**config.mk**
```make
export PLATFORM = asap7
export DESIGN_NAME = gray_ptr_rx
export DESIGN_NICKNAME = d
export VERILOG_FILES = /design/src/rtl/gbcvt_pkg.sv /design/src/rtl/gbcvt_sync.sv /design/src/rtl/gray_ptr_rx.sv
export SDC_FILE = /design/constraint.sdc
export NUM_CORES = 1
export LEC_CHECK = 0
export BUFFER_PORTS_ARGS = -buffer_cell BUFx2_ASAP7_75t_R
export CORE_ASPECT_RATIO = 0.8
export CORE_UTILIZATION = 45
export CORNER = BC
export CTS_CLUSTER_DIAMETER = 8
export CTS_CLUSTER_SIZE = 16
export DETAILED_ROUTE_END_ITERATION = 8
export PLACE_DENSITY = 0.72
export REMOVE_ABC_BUFFERS = 1
export SETUP_SLACK_MARGIN = 20.0
export SLEW_MARGIN = 20
export SYNTH_ARGS = -nofsm -noshare
export SYNTH_HDL_FRONTEND = slang
export SYNTH_SLANG_ARGS = --single-unit
```
**constraint.sdc**
```tcl
# times in ps, capacitances in fF
create_clock -name clk -period 300 [get_ports clk]
set_input_delay 30 -clock clk [delete_from_list [all_inputs] [get_ports clk]]
set_output_delay 30 -clock clk [all_outputs]
set_load 0.5 [all_outputs]
```
**src/rtl/gbcvt_pkg.sv**
```systemverilog
// gbcvt_pkg: shared gray decode, popcount and receiver state type for gray pointer links
package gbcvt_pkg;
  localparam int MAXW = 16;
  typedef enum logic [1:0] {FILL, PRIME, RUN} rx_state_e;
  function automatic logic [MAXW-1:0] gray2bin_f(input logic [MAXW-1:0] g);
    logic [MAXW-1:0] b;
    b[MAXW-1] = g[MAXW-1];
    for (int i = MAXW-2; i >= 0; i--) b[i] = b[i+1] ^ g[i];
    return b;
  endfunction
  function automatic logic [4:0] popcount_f(input logic [MAXW-1:0] v);
    logic [4:0] n;
    n = '0;
    for (int i = 0; i < MAXW; i++) n = n + 5'(v[i]);
    return n;
  endfunction
endpackage

```
**src/rtl/gbcvt_sync.sv**
```systemverilog
// gbcvt_sync: STAGES-deep flop chain for a DW-wide bus, wire when STAGES is 0
module gbcvt_sync #(
  parameter int DW = 4,
  parameter int STAGES = 2
) (
  input  logic          clk,
  input  logic          rst,
  input  logic [DW-1:0] d,
  output logic [DW-1:0] q
);
  if (STAGES == 0) begin : g_pass
    assign q = d;
  end else begin : g_chain
    logic [DW-1:0] sr [STAGES];
    always_ff @(posedge clk) begin
      if (rst) for (int i = 0; i < STAGES; i++) sr[i] <= '0;
      else begin
        sr[0] <= d;
        for (int i = 1; i < STAGES; i++) sr[i] <= sr[i-1];
      end
    end
    assign q = sr[STAGES-1];
  end
endmodule

```
**src/rtl/gray_ptr_rx.sv**
```systemverilog
// gray_ptr_rx: synchronise a gray pointer, decode it, report step and flag multi-bit jumps
module gray_ptr_rx
  import gbcvt_pkg::*;
#(
  parameter int DW = 4,
  parameter int SYNC_STAGES = 2,
  parameter int ECW = 8
) (
  input  logic           clk,
  input  logic           rst,
  input  logic [DW-1:0]  gray_in,
  input  logic           clr_err,
  output logic [DW-1:0]  bin_out,
  output logic           bin_vld,
  output logic [DW-1:0]  step,
  output logic           moved,
  output logic           err,
  output logic [ECW-1:0] err_cnt
);
  logic [DW-1:0] g_sync, g_cur, g_prev, b_cur;
  logic [1:0] cnt;
  logic [4:0] hd;
  logic mv_now, err_now;
  rx_state_e state, state_nx;
  gbcvt_sync #(.DW(DW), .STAGES(SYNC_STAGES)) u_sync (
    .clk(clk),
    .rst(rst),
    .d(gray_in),
    .q(g_sync)
  );
  assign b_cur = DW'(gray2bin_f(MAXW'(g_cur)));
  assign hd = popcount_f(MAXW'(g_cur ^ g_prev));
  assign mv_now = (state == RUN) && (hd == 5'd1);
  assign err_now = (state == RUN) && (hd > 5'd1);
  always_comb state_nx = (state == FILL) ? ((cnt == 2'(SYNC_STAGES)) ? PRIME : FILL) : RUN;
  always_ff @(posedge clk) begin
    if (rst) begin
      state <= FILL;
      cnt <= '0;
    end else begin
      state <= state_nx;
      cnt <= (state == FILL) ? cnt + 2'd1 : '0;
    end
  end
  // bin_out always holds decode(g_prev), so it doubles as the previous binary value
  always_ff @(posedge clk) begin
    if (rst) begin
      g_cur <= '0;
      g_prev <= '0;
      bin_out <= '0;
      bin_vld <= 1'b0;
      step <= '0;
      moved <= 1'b0;
      err <= 1'b0;
      err_cnt <= '0;
    end else begin
      g_cur <= g_sync;
      if (state != FILL) begin
        g_prev <= g_cur;
        bin_out <= b_cur;
      end
      bin_vld <= bin_vld | (state == PRIME);
      moved <= mv_now;
      err <= err_now;
      step <= mv_now ? b_cur - bin_out : '0;
      err_cnt <= clr_err ? '0 : (err_now && err_cnt != '1) ? err_cnt + ECW'(1) : err_cnt;
    end
  end
endmodule

```
==> results of run 1 <==
-- metal layers --
metal / global-route usage, % / wire length [um] / vias up
M1: - / - / 542
M2: 9.85 / 124 / 672
M3: 10.6 / 153 / 51
M4: 2.76 / 19 / 22
M5: 2.17 / 16 / 0
M6: 0 / 0 / 0
M7: 0 / 0 / -
-- layout by cell type, fill, tap and decap left out, types with 2 or more instances in the layout --
cell / synthesis / routed
XNOR2x2: 9 / 9
XOR2x2: 3 / 3
OAI22x1: 7 / 7
NOR2x1: 15 / 15
AO21x1: 5 / 5
BUFx12: 0 / 2
OA21x2: 3 / 3
OR2x2: 2 / 2
DFFHQNx1: 38 / 38
AND2x2: 12 / 12
AND4x1: 4 / 4
OR4x1: 3 / 3
FAx1: 2 / 2
AND3x1: 4 / 4
XNOR2x1: 3 / 3
BUFx2: 5 / 34
INVx1: 25 / 25
AOI21x1: 2 / 2
OR3x1: 3 / 3
-- worst max-delay path: cells and delay by family (launching register included) --
kind,cells,cell delay (ps)
xor+xnor,5,140
fa+ha+maj,1,16
flops,1,52
simple gates,2,33
-- what timing repair did --
| item | 4_1_cts | 5_1_grt |
|---|---|---|
| gates resized for setup | 0 | 0 |
| setup buffers | 0 | 0 |
| hold endpoints to repair | 1 | 3 |
| hold buffers | 1 | 3 |
-- sequential cells by signal (all words and copies together) (netlist names) --
signal and cells:
err_cnt 8, u_sync.g_chain.sr 8, bin_out 4, g_cur 4
step 4, g_prev 3, cnt 2, state 2
bin_vld 1, err 1, moved 1
-- final timing paths --
path / to / cells after the start / slack (ps)
worst max-delay path: step[2] / 8 / 49
worst min-delay path: g_cur[3] / 2 / 12
worst max register to register: step[2] / 8 / 49
worst min register to register: g_cur[2] / 1 / 32
-- layout make-up --
cell class / count / area [um2] / share of cell area [%]
Inverter: 25 / 1.09 / 4.14
Clock buffer: 7 / 0.831 / 3.15
Tap cell: 46 / 1.34 / 5.08
Multi-Input combinational cell: 86 / 9.96 / 37.7
Timing Repair Buffer: 29 / 2.11 / 8.00
Sequential cell: 38 / 11.1 / 41.9
-- logic make-up (layout without fill, tap and decap cells) --
group / Yosys count / count (layout) / share of synthesized area, %
xor gates and xnor gates: 15 / 15 / 10.9
adders and majority gates: 2 / 2 / 1.81
AOI/OAI and AO/OA: 21 / 21 / 11.4
DFF: 38 / 38 / 49.3
and+or+nand+nor: 48 / 48 / 20.2
buffers and inverters: 30 / 61 / 6.48
-- report_power, final --
group          leakage [uW]  internal, uW  switching [uW]
clock              0.000674          67.5            61.0
combinational       0.00897          21.5            21.1
sequential          0.00622           200            5.79
total                0.0159           289            87.9
-- through the flow --
stage               instance area (um2)  total power [uW]  setup WS [ps]  hold slack (ps)  cells
floorplan                          22.1               247           56.9             25.2    149
global placement                   25.3               254           53.3             32.9    220
detailed placement                 25.3               255           48.6             33.2    220
CTS                                26.2               378           50.1            0.107    228
global route                       26.4               386           42.0             9.39    231
finish                             26.4               377           48.7             12.2    231
-- synthesized netlist by cell type --
cell / number
AND2x2: 12
AND2x4: 1
AND3x1: 4
AND4x1: 4
AND5x1: 1
AO21x1: 5
AO221x2: 1
AOI211x1: 1
AOI21x1: 2
BUFx2: 5
DFFHQNx1: 38
FAx1: 2
INVx1: 25
NAND2x1: 1
NAND3x1: 1
NOR2x1: 15
NOR3x1: 1
OA211x2: 1
OA21x2: 3
OAI21x1: 1
OAI22x1: 7
OR2x2: 2
OR3x1: 3
OR4x1: 3
XNOR2x1: 3
XNOR2x2: 9
XOR2x2: 3
==> reports/summary.txt, run 1 <==
Core ar.: 48.6 um2
Run status: completed
Clock root cell: BUFx2
Die H: 8.32 um
Io pins: 26
Final #Nets: 194
Synth warn: 1
Fin crit period: 251 ps
Layout cell share with drive strength beyond 1: 36.8%
Final Cycle Share: 83.8%
Maximum clock frequency: 3.98 GHz
Fin. max-slew vios: 0
CP required: 331 ps
Detailed Place HPWL: 252 um
Peak supply drop: 0.00407 V
Drt via density: 5.57
Layout Skew: 3.01 ps
Worst Hold Class: primary input to flip-flop
Max-slew headroom: 77.1%
Synth Register Bits: 38
Number of diodes: 0
Initial Util: 46.3%
Worst setup EP type: flip-flop
Fillers: 230
Cell chain of the critical path: XNOR2x1 > XNOR2x2 > XNOR2x1 > AND2x4 > FAx1 > XOR2x2 > XNOR2x2 > AND2x2
Slew at the pin with the worst max-slew slack: 73.3 ps
Drt wl/cell: 1.35 um
Post-synthesis sequential area ratio: 49.3%
Pwr/cell area: 14,300 nW/um2
Vias in the first global route: 1,305
Die footprint: 82.4 um2
1st-iter DRT viols: 25
WS Path Type: flip-flop to flip-flop
Final hold vios: 0
# DRC: 0
Post-Syn Area per Cell: 0.146 um2
Clock Latency Late Sink: 38 ps
Syn Std Cell Area: 22.5 um2
Final core area utilization: 54.3%
CTS Buf Count: 5
Worst setup path start: g_cur[3]
Cell taking the most area after synthesis: DFFHQNx1
Final WL: 313 um
Largest net degree at the start of global routing: 15
Post-synth top area share: 49.3%
Post-DRT Antenna Nets: 0
Final setup violation count: 0
Layout area overhead: 17.4%
Syn Inst Count: 154
Die X-Extent: 9.91 um
Leak: 0.0159 uW
TritonCTS sink count: 38
Via count: 1,287
Max-cap violations: 0
Max Root-Sink Buffers: 2
I/O Buffers: 25
Reg-to-reg startpoint: g_cur[3]
H-tree levels: 2
Setup TNS: 0 ps
Critical path peak fanout: 6
Hold path start: rst
First-pass GRT wire length: 546 um
GRT Total Usage: 5.17%
Largest stage delay, worst path: 52 ps
Rows: 23
Crit start category: flip-flop
Final GP Congestion: 0.497
Total grt overflow: 0
First-pass iteration count of the detailed router: 2
Largest cells by area after synthesis: DFFHQNx1 (49%), XNOR2x2 (6.4%), NOR2x1 (5.8%)
Clock transition at path regs: 25 ps
Synth unique cells: 27
CTS tree: done
RSZ-0062 raised after global routing: no
CP arrival: 282 ps
Slowest cell on the critical path: DFFHQNx1
(Power assumes the default switching activity.)
==> run 2: changes to the inputs <==
- clock period: 300 -> 250 ps (I/O delays scaled with it)
==> reports/summary.txt, run 2 (synthesis results as in run 1) <==
Run status: completed
WS Path Type: flip-flop to flip-flop
CTS Buf Count: 5 (unchanged)
Io pins: 26 (unchanged)
Pwr/cell area: 18,200 nW/um2 (+27%)
Via count: 1,329 (+3.3%)
Sequential power share: 49.3% (-5.3 points)
Setup TNS: 0 ps (unchanged)
H-tree levels: 2 (unchanged)
CTS tree: done
Post-DRT Antenna Nets: 0 (unchanged)
Final #Nets: 203 (+4.6%)
Largest registers: err_cnt (8), u_sync.g_chain.sr (8)
Final WL: 333 um (+6.4%)
First-pass iteration count of the detailed router: 2 (unchanged)
Max-cap violations: 0 (unchanged)
Vias in the first global route: 1,323 (+1.4%)
Max-slew headroom: 76.8% (-0.29 points)
Peak supply drop: 0.00527 V (+29%)
Largest net degree at the start of global routing: 15 (unchanged)
Clock power frac: 39.4% (+5.3 points)
Rows: 23 (unchanged)
Number of diodes: 0 (unchanged)
I/O Buffers: 25 (unchanged)
Die footprint: 82.4 um2 (unchanged)
M4 Routed Length: 27 um (+42%)
Final setup violation count: 0 (unchanged)
CP required: 284 ps (-47 ps)
Commonest non-fill, non-tap cell in the layout: DFFHQNx1
GRT Total Usage: 5.46% (+0.29 points)
Total grt overflow: 0 (unchanged)
Fillers: 228 (-0.87%)
Critical path peak fanout: 6 (unchanged)
Crit start category: flip-flop
CP arrival: 263 ps (-19 ps)
Worst setup EP type: flip-flop
Clock transition at path regs: 27 ps (+3 ps)
Worst Hold Class: primary input to flip-flop
Max Root-Sink Buffers: 2 (unchanged)
1st-iter DRT viols: 19 (-24%)
Int Power: 386 uW (+34%)
Leak: 0.0173 uW (+9.0%)
TritonCTS sink count: 38 (unchanged)
Detailed Place HPWL: 256 um (+1.7%)
Hold path start: rst
Core ar.: 48.6 um2 (unchanged)
Design area: 27.5 um2 (+4.2%)
RSZ-0062 raised after global routing: yes
Fin crit period: 229 ps (-22.5 ps)
Die X-Extent: 9.91 um (unchanged)
Most frequent cells in the layout: DFFHQNx1 (38), BUFx2 (34), INVx1 (25)
Clock root cell: BUFx2
Routed wl M3: 157 um (+2.6%)
P_sw: 114 uW (+29%)
Final Cycle Share: 91.5% (+7.7 points)
Drt wl/cell: 1.38 um (+2.0%)
Sw Ratio: 22.7% (-0.59 points)
Layout cell share with drive strength beyond 1: 40.0% (+3.2 points)
Worst setup path start: g_cur[3]
Final hold vios: 0 (unchanged)
Initial Util: 46.3% (unchanged)
Clock Latency Late Sink: 40 ps (+2 ps)
Die H: 8.32 um (unchanged)
Final GP Congestion: 0.513 (+3.3%)
# DRC: 0 (unchanged)
Maximum clock frequency: 4.37 GHz (+9.8%)
Post-Place Cell Area: 25.6 um2 (+1.0%)
Slew at the pin with the worst max-slew slack: 74.2 ps (+0.913 ps)
Drt via density: 5.51 (-1.0%)
CTS resizes: 0 (unchanged)
Layout area overhead: 22.4%
Comb pwr share: 11.3% (about the same)
First-pass GRT wire length: 566 um (+3.7%)
Fin. max-slew vios: 0 (unchanged)
Layout Skew: 3.45 ps (+0.442 ps)
DRT M2 WL: 128 um (+3.2%)
Reg-to-reg startpoint: g_cur[3]
[run 2: stage by stage]
stage	cells	hold WS, ps	power [uW]	util, %	setup slack (ps)
after global routing	241	2.92	512	56.6	17.9
after floorplan	149	20.2	297	-	6.92
after detailed placement	223	33.3	307	52.6	8.24
after global placement	223	33.0	306	52.6	12.0
after CTS	238	5.05	500	56.1	21.0
final	241	5.15	500	56.6	21.2
[run 2: timing repair]
action | in CTS | in global routing
endpoints found under the setup margin | 2 | 3
pin swaps | 2 | 3
hold buffers | 4 | 0
setup buffers | 3 | 3
endpoints found under the hold margin | 4 | 0
[run 2: worst paths after layout]
path                                   to  depth (start not counted)  slack, ps
setup reg to reg               err_cnt[2]                          6         21
hold / removal    u_sync.g_chain.sr[1][0]                          2          5
hold reg to reg   u_sync.g_chain.sr[1][2]                          1         31
setup / recovery               err_cnt[2]                          6         21
[run 2: layer usage]
metal | GRT usage [%] | share of wire, % | up-vias
M7 | 0 | 0 | -
M6 | 0 | 0 | 0
M5 | 2.92 | 5.7 | 0
M4 | 2.61 | 8.1 | 23
M3 | 10.7 | 47 | 65
M2 | 10.6 | 38 | 679
M1 | - | - | 562
[run 2: critical path: stages (launching register included)]
cell and delay (ps):
DFFHQNx1 50, XNOR2x2 33, FAx1 38, AO21x1 28, AND5x1 39, XNOR2x1 18
AND2x2 16
[run 2: power groups by stage]
stage / clock network, uW / logic, uW / registers, uW
final: 197 / 56.5 / 246
after global routing: 207 / 58.8 / 247
after CTS: 199 / 55.0 / 247
after detailed placement: 0 / 51.5 / 256
after global placement: 0 / 50.7 / 256
after floorplan: 0 / 41.1 / 256
[run 2: final cells by class]
type                    count  area [um2]  share of cell area [%]
well taps                  46        1.34                    4.87
inverters                  25        1.09                    3.97
multi-input cells          86        9.96                    36.2
repair buffers             38        2.90                    10.5
flip-flops and latches     38        11.1                    40.3
clock buffers               8        1.15                    4.18
==> run 3: changes to the inputs <==
- ABC_AREA: unset -> 1
- PLACE_DENSITY: 0.72 -> 0.71
==> reports/summary.txt, run 3 <==
Final setup margin: 21.7 ps (+0.524 ps)
Clock Latency Late Sink: 39 ps (about the same)
Layout area overhead: 18.1%
Pwr/cell area: 13,800 nW/um2 (-24%)
CTS Buf Count: 5 (unchanged)
Commonest cells post-synth: DFFHQNx1 (38), INVx1 (34), NOR2x1 (19)
Worst Hold Class: primary input to flip-flop
First-pass GRT wire length: 575 um (+1.6%)
Hold slack: 2.47 ps (-2.68 ps)
# DRC: 0 (unchanged)
Final GP Congestion: 0.522 (+1.7%)
Run status: completed
DP Worst Slack: 11.5 ps (+3.22 ps)
Post-DRT Antenna Nets: 0 (unchanged)
Sw Ratio: 26.1% (+3.4 points)
Largest net degree at the start of global routing: 12 (-3)
I/O Buffers: 25 (unchanged)
CTS tree: done
Final #Nets: 232 (+14%)
Max-cap violations: 0 (unchanged)
Int Power: 298 uW (-23%)
Most frequently used flop master after synthesis: DFFHQNx1
1st-iter DRT viols: 9 (-10)
Syn Inst Count: 183 (+19%)
Initial Util: 46.3% (about the same)
Most frequent cells in the layout: DFFHQNx1 (38), BUFx2 (34), INVx1 (33)
Comb pwr share: 11.6% (+0.3 points)
CP required: 280 ps (-4 ps)
Peak supply drop: 0.00265 V (-50%)
Fin crit period: 228 ps (-0.524 ps)
Setup TNS: 0 ps (unchanged)
Detailed Place HPWL: 257 um (+0.39%)
Largest cells by area after synthesis: DFFHQNx1 (45%), NOR2x1 (6.7%), INVx1 (6.0%)
Die footprint: 88.9 um2 (+7.9%)
Cell taking the most area after synthesis: DFFHQNx1
Largest registers: err_cnt (8), u_sync.g_chain.sr (8)
Clock transition at path regs: 25 ps (-2 ps)
WS Path Type: flip-flop to flip-flop
Final Cycle Share: 91.3% (-0.21 points)
Synth Register Bits: 38 (unchanged)
Syn Std Cell Area: 24.8 um2 (+10%)
Synth warn: 1 (unchanged)
Io pins: 26 (unchanged)
Count leader, synth: DFFHQNx1
Leak: 0.0180 uW (+4.4%)
Via count: 1,438 (+8.2%)
CP arrival: 258 ps (-4 ps)
First-pass iteration count of the detailed router: 3 (+1)
Final core area utilization: 54.7% (-2.0 points)
Final hold vios: 0 (unchanged)
Layout cell share with drive strength beyond 1: 36.3% (-3.7 points)
Commonest non-fill, non-tap cell in the layout: DFFHQNx1
Critical path peak fanout: 5 (-1)
Max-slew headroom: 85.8% (+9.0 points)
GRT Total Usage: 4.97% (-0.49 points)
Post-synth ARST share: 0% (unchanged)
Die X-Extent: 10.3 um (+4.0%)
Post-synthesis sequential area ratio: 44.7% (-4.5 points)
Drt via density: 5.31 (-3.8%)
Synth unique cells: 27 (unchanged)
Post-synth top area share: 44.7% (-4.5 points)
Die H: 8.64 um (+3.8%)
Final WL: 326 um (-2.1%)
Clock power frac: 28.2% (-11 points)
TritonCTS sink count: 38 (unchanged)
Worst setup EP type: flip-flop
Drt wl/cell: 1.20 um (-13%)
Inst Count DP: 254 (+14%)
Maximum clock frequency: 4.38 GHz (+0.23%)
Vias in the first global route: 1,374 (+3.9%)
Max Root-Sink Buffers: 2 (unchanged)
Final setup violation count: 0 (unchanged)
Final non-filler cell total: 271 (+12%)
P_sw: 105 uW (-7.2%)
Fin. max-slew vios: 0 (unchanged)
Sequential power share: 60.2% (+11 points)
Rows: 24 (+4.3%)
Slew at the pin with the worst max-slew slack: 45.4 ps (-28.8 ps)
H-tree levels: 2 (unchanged)
Layout Skew: 3.12 ps (-0.328 ps)
Total grt overflow: 0 (unchanged)
Number of diodes: 0 (unchanged)
Post-Syn Area per Cell: 0.135 um2 (-7.3%)
Clock root cell: BUFx2
Core ar.: 53.5 um2 (+10%)
RSZ-0062 raised after global routing: yes
Crit start category: flip-flop
## run 3: cell types whose count changed after synthesis, moves of 5 or more
| cell | previous run | this run |
|---|---|---|
| AOI21x1 | 2 | 12 |
| NAND2x1 | 1 | 11 |
| INVx1 | 25 | 34 |
| OAI22x1 | 7 | 0 |
| AO22x1 | 0 | 6 |
| XNOR2x2 | 9 | 3 |
| OAI21x1 | 1 | 6 |
| XOR2x2 | 3 | 8 |
## run 3: area by class of cell
cell class,instances,area [um2]
fill,273,24.3
clock buffer,6,0.481
sequential,38,11.1
multi-input combinational,103,11.7
clock inverter,1,0.0729
timing repair buffer,37,2.81
tap,48,1.40
inverter,38,1.75
## run 3: power by group through the flow
| stage | logic (uW) | registers, uW | clock network (uW) |
|---|---|---|---|
| 2_1_floorplan | 35.5 | 252 | 0 |
| 3_3_place_gp | 44.0 | 252 | 0 |
| 3_5_place_dp | 44.4 | 252 | 0 |
| 4_1_cts | 46.0 | 243 | 116 |
| 5_1_grt | 49.2 | 243 | 123 |
| 6_report | 46.7 | 243 | 114 |
## run 3: layer usage
layer | up-vias | routed length (um) | GRT usage [%]
M1 | 628 | - | -
M2 | 739 | 143 | 11.3
M3 | 51 | 148 | 8.81
M4 | 20 | 24 | 2.23
M5 | 0 | 10 | 2.03
M6 | 0 | 0 | 0
M7 | - | 0 | 0
## run 3: final timing paths
path | startpoint | end | slack (ps) | cells after the start
setup / recovery | bin_out[3] | err_cnt[0] | 22 | 10
hold / removal | rst | u_sync.g_chain.sr[1][3] | 2 | 2
setup reg to reg | bin_out[3] | err_cnt[0] | 22 | 10
hold reg to reg | u_sync.g_chain.sr[1][0] | g_cur[0] | 32 | 1
## run 3: kinds of logic (layout without fill, tap and decap cells)
| logic type | Yosys count | in the layout | synth area share, % |
|---|---|---|---|
| buf+inv | 42 | 82 | 8.24 |
| xor+xnor | 13 | 13 | 8.53 |
| flops | 38 | 38 | 44.7 |
| compound gates | 35 | 35 | 15.9 |
| fa+ha+maj | 2 | 2 | 1.65 |
| simple gates | 53 | 53 | 21.0 |
## run 3: worst max-delay path: stages (launching register included)
cell	delay (ps)
DFFHQNx1	44
XOR2x2	32
INVx2	8
FAx1	33
BUFx3	18
AOI21x1	15
NOR3x2	17
INVx3	9
NOR2x2	13
XOR2x1	21
NOR2x1	8
## run 3: through the flow
stage	cell area [um2]	total power [uW]
after floorplan	24.5	288
final	29.3	403
after detailed placement	27.9	297
after CTS	29.1	405
after global placement	27.9	296
after global routing	29.3	415
## run 3: what timing repair did
action | in CTS | in global routing
hold buffers | 4 | 0
hold endpoints to repair | 4 | 0
setup buffers | 4 | 2
resized for setup | 0 | 1
gates cloned | 0 | 0
pin swaps | 3 | 5
setup endpoints to repair | 3 | 7
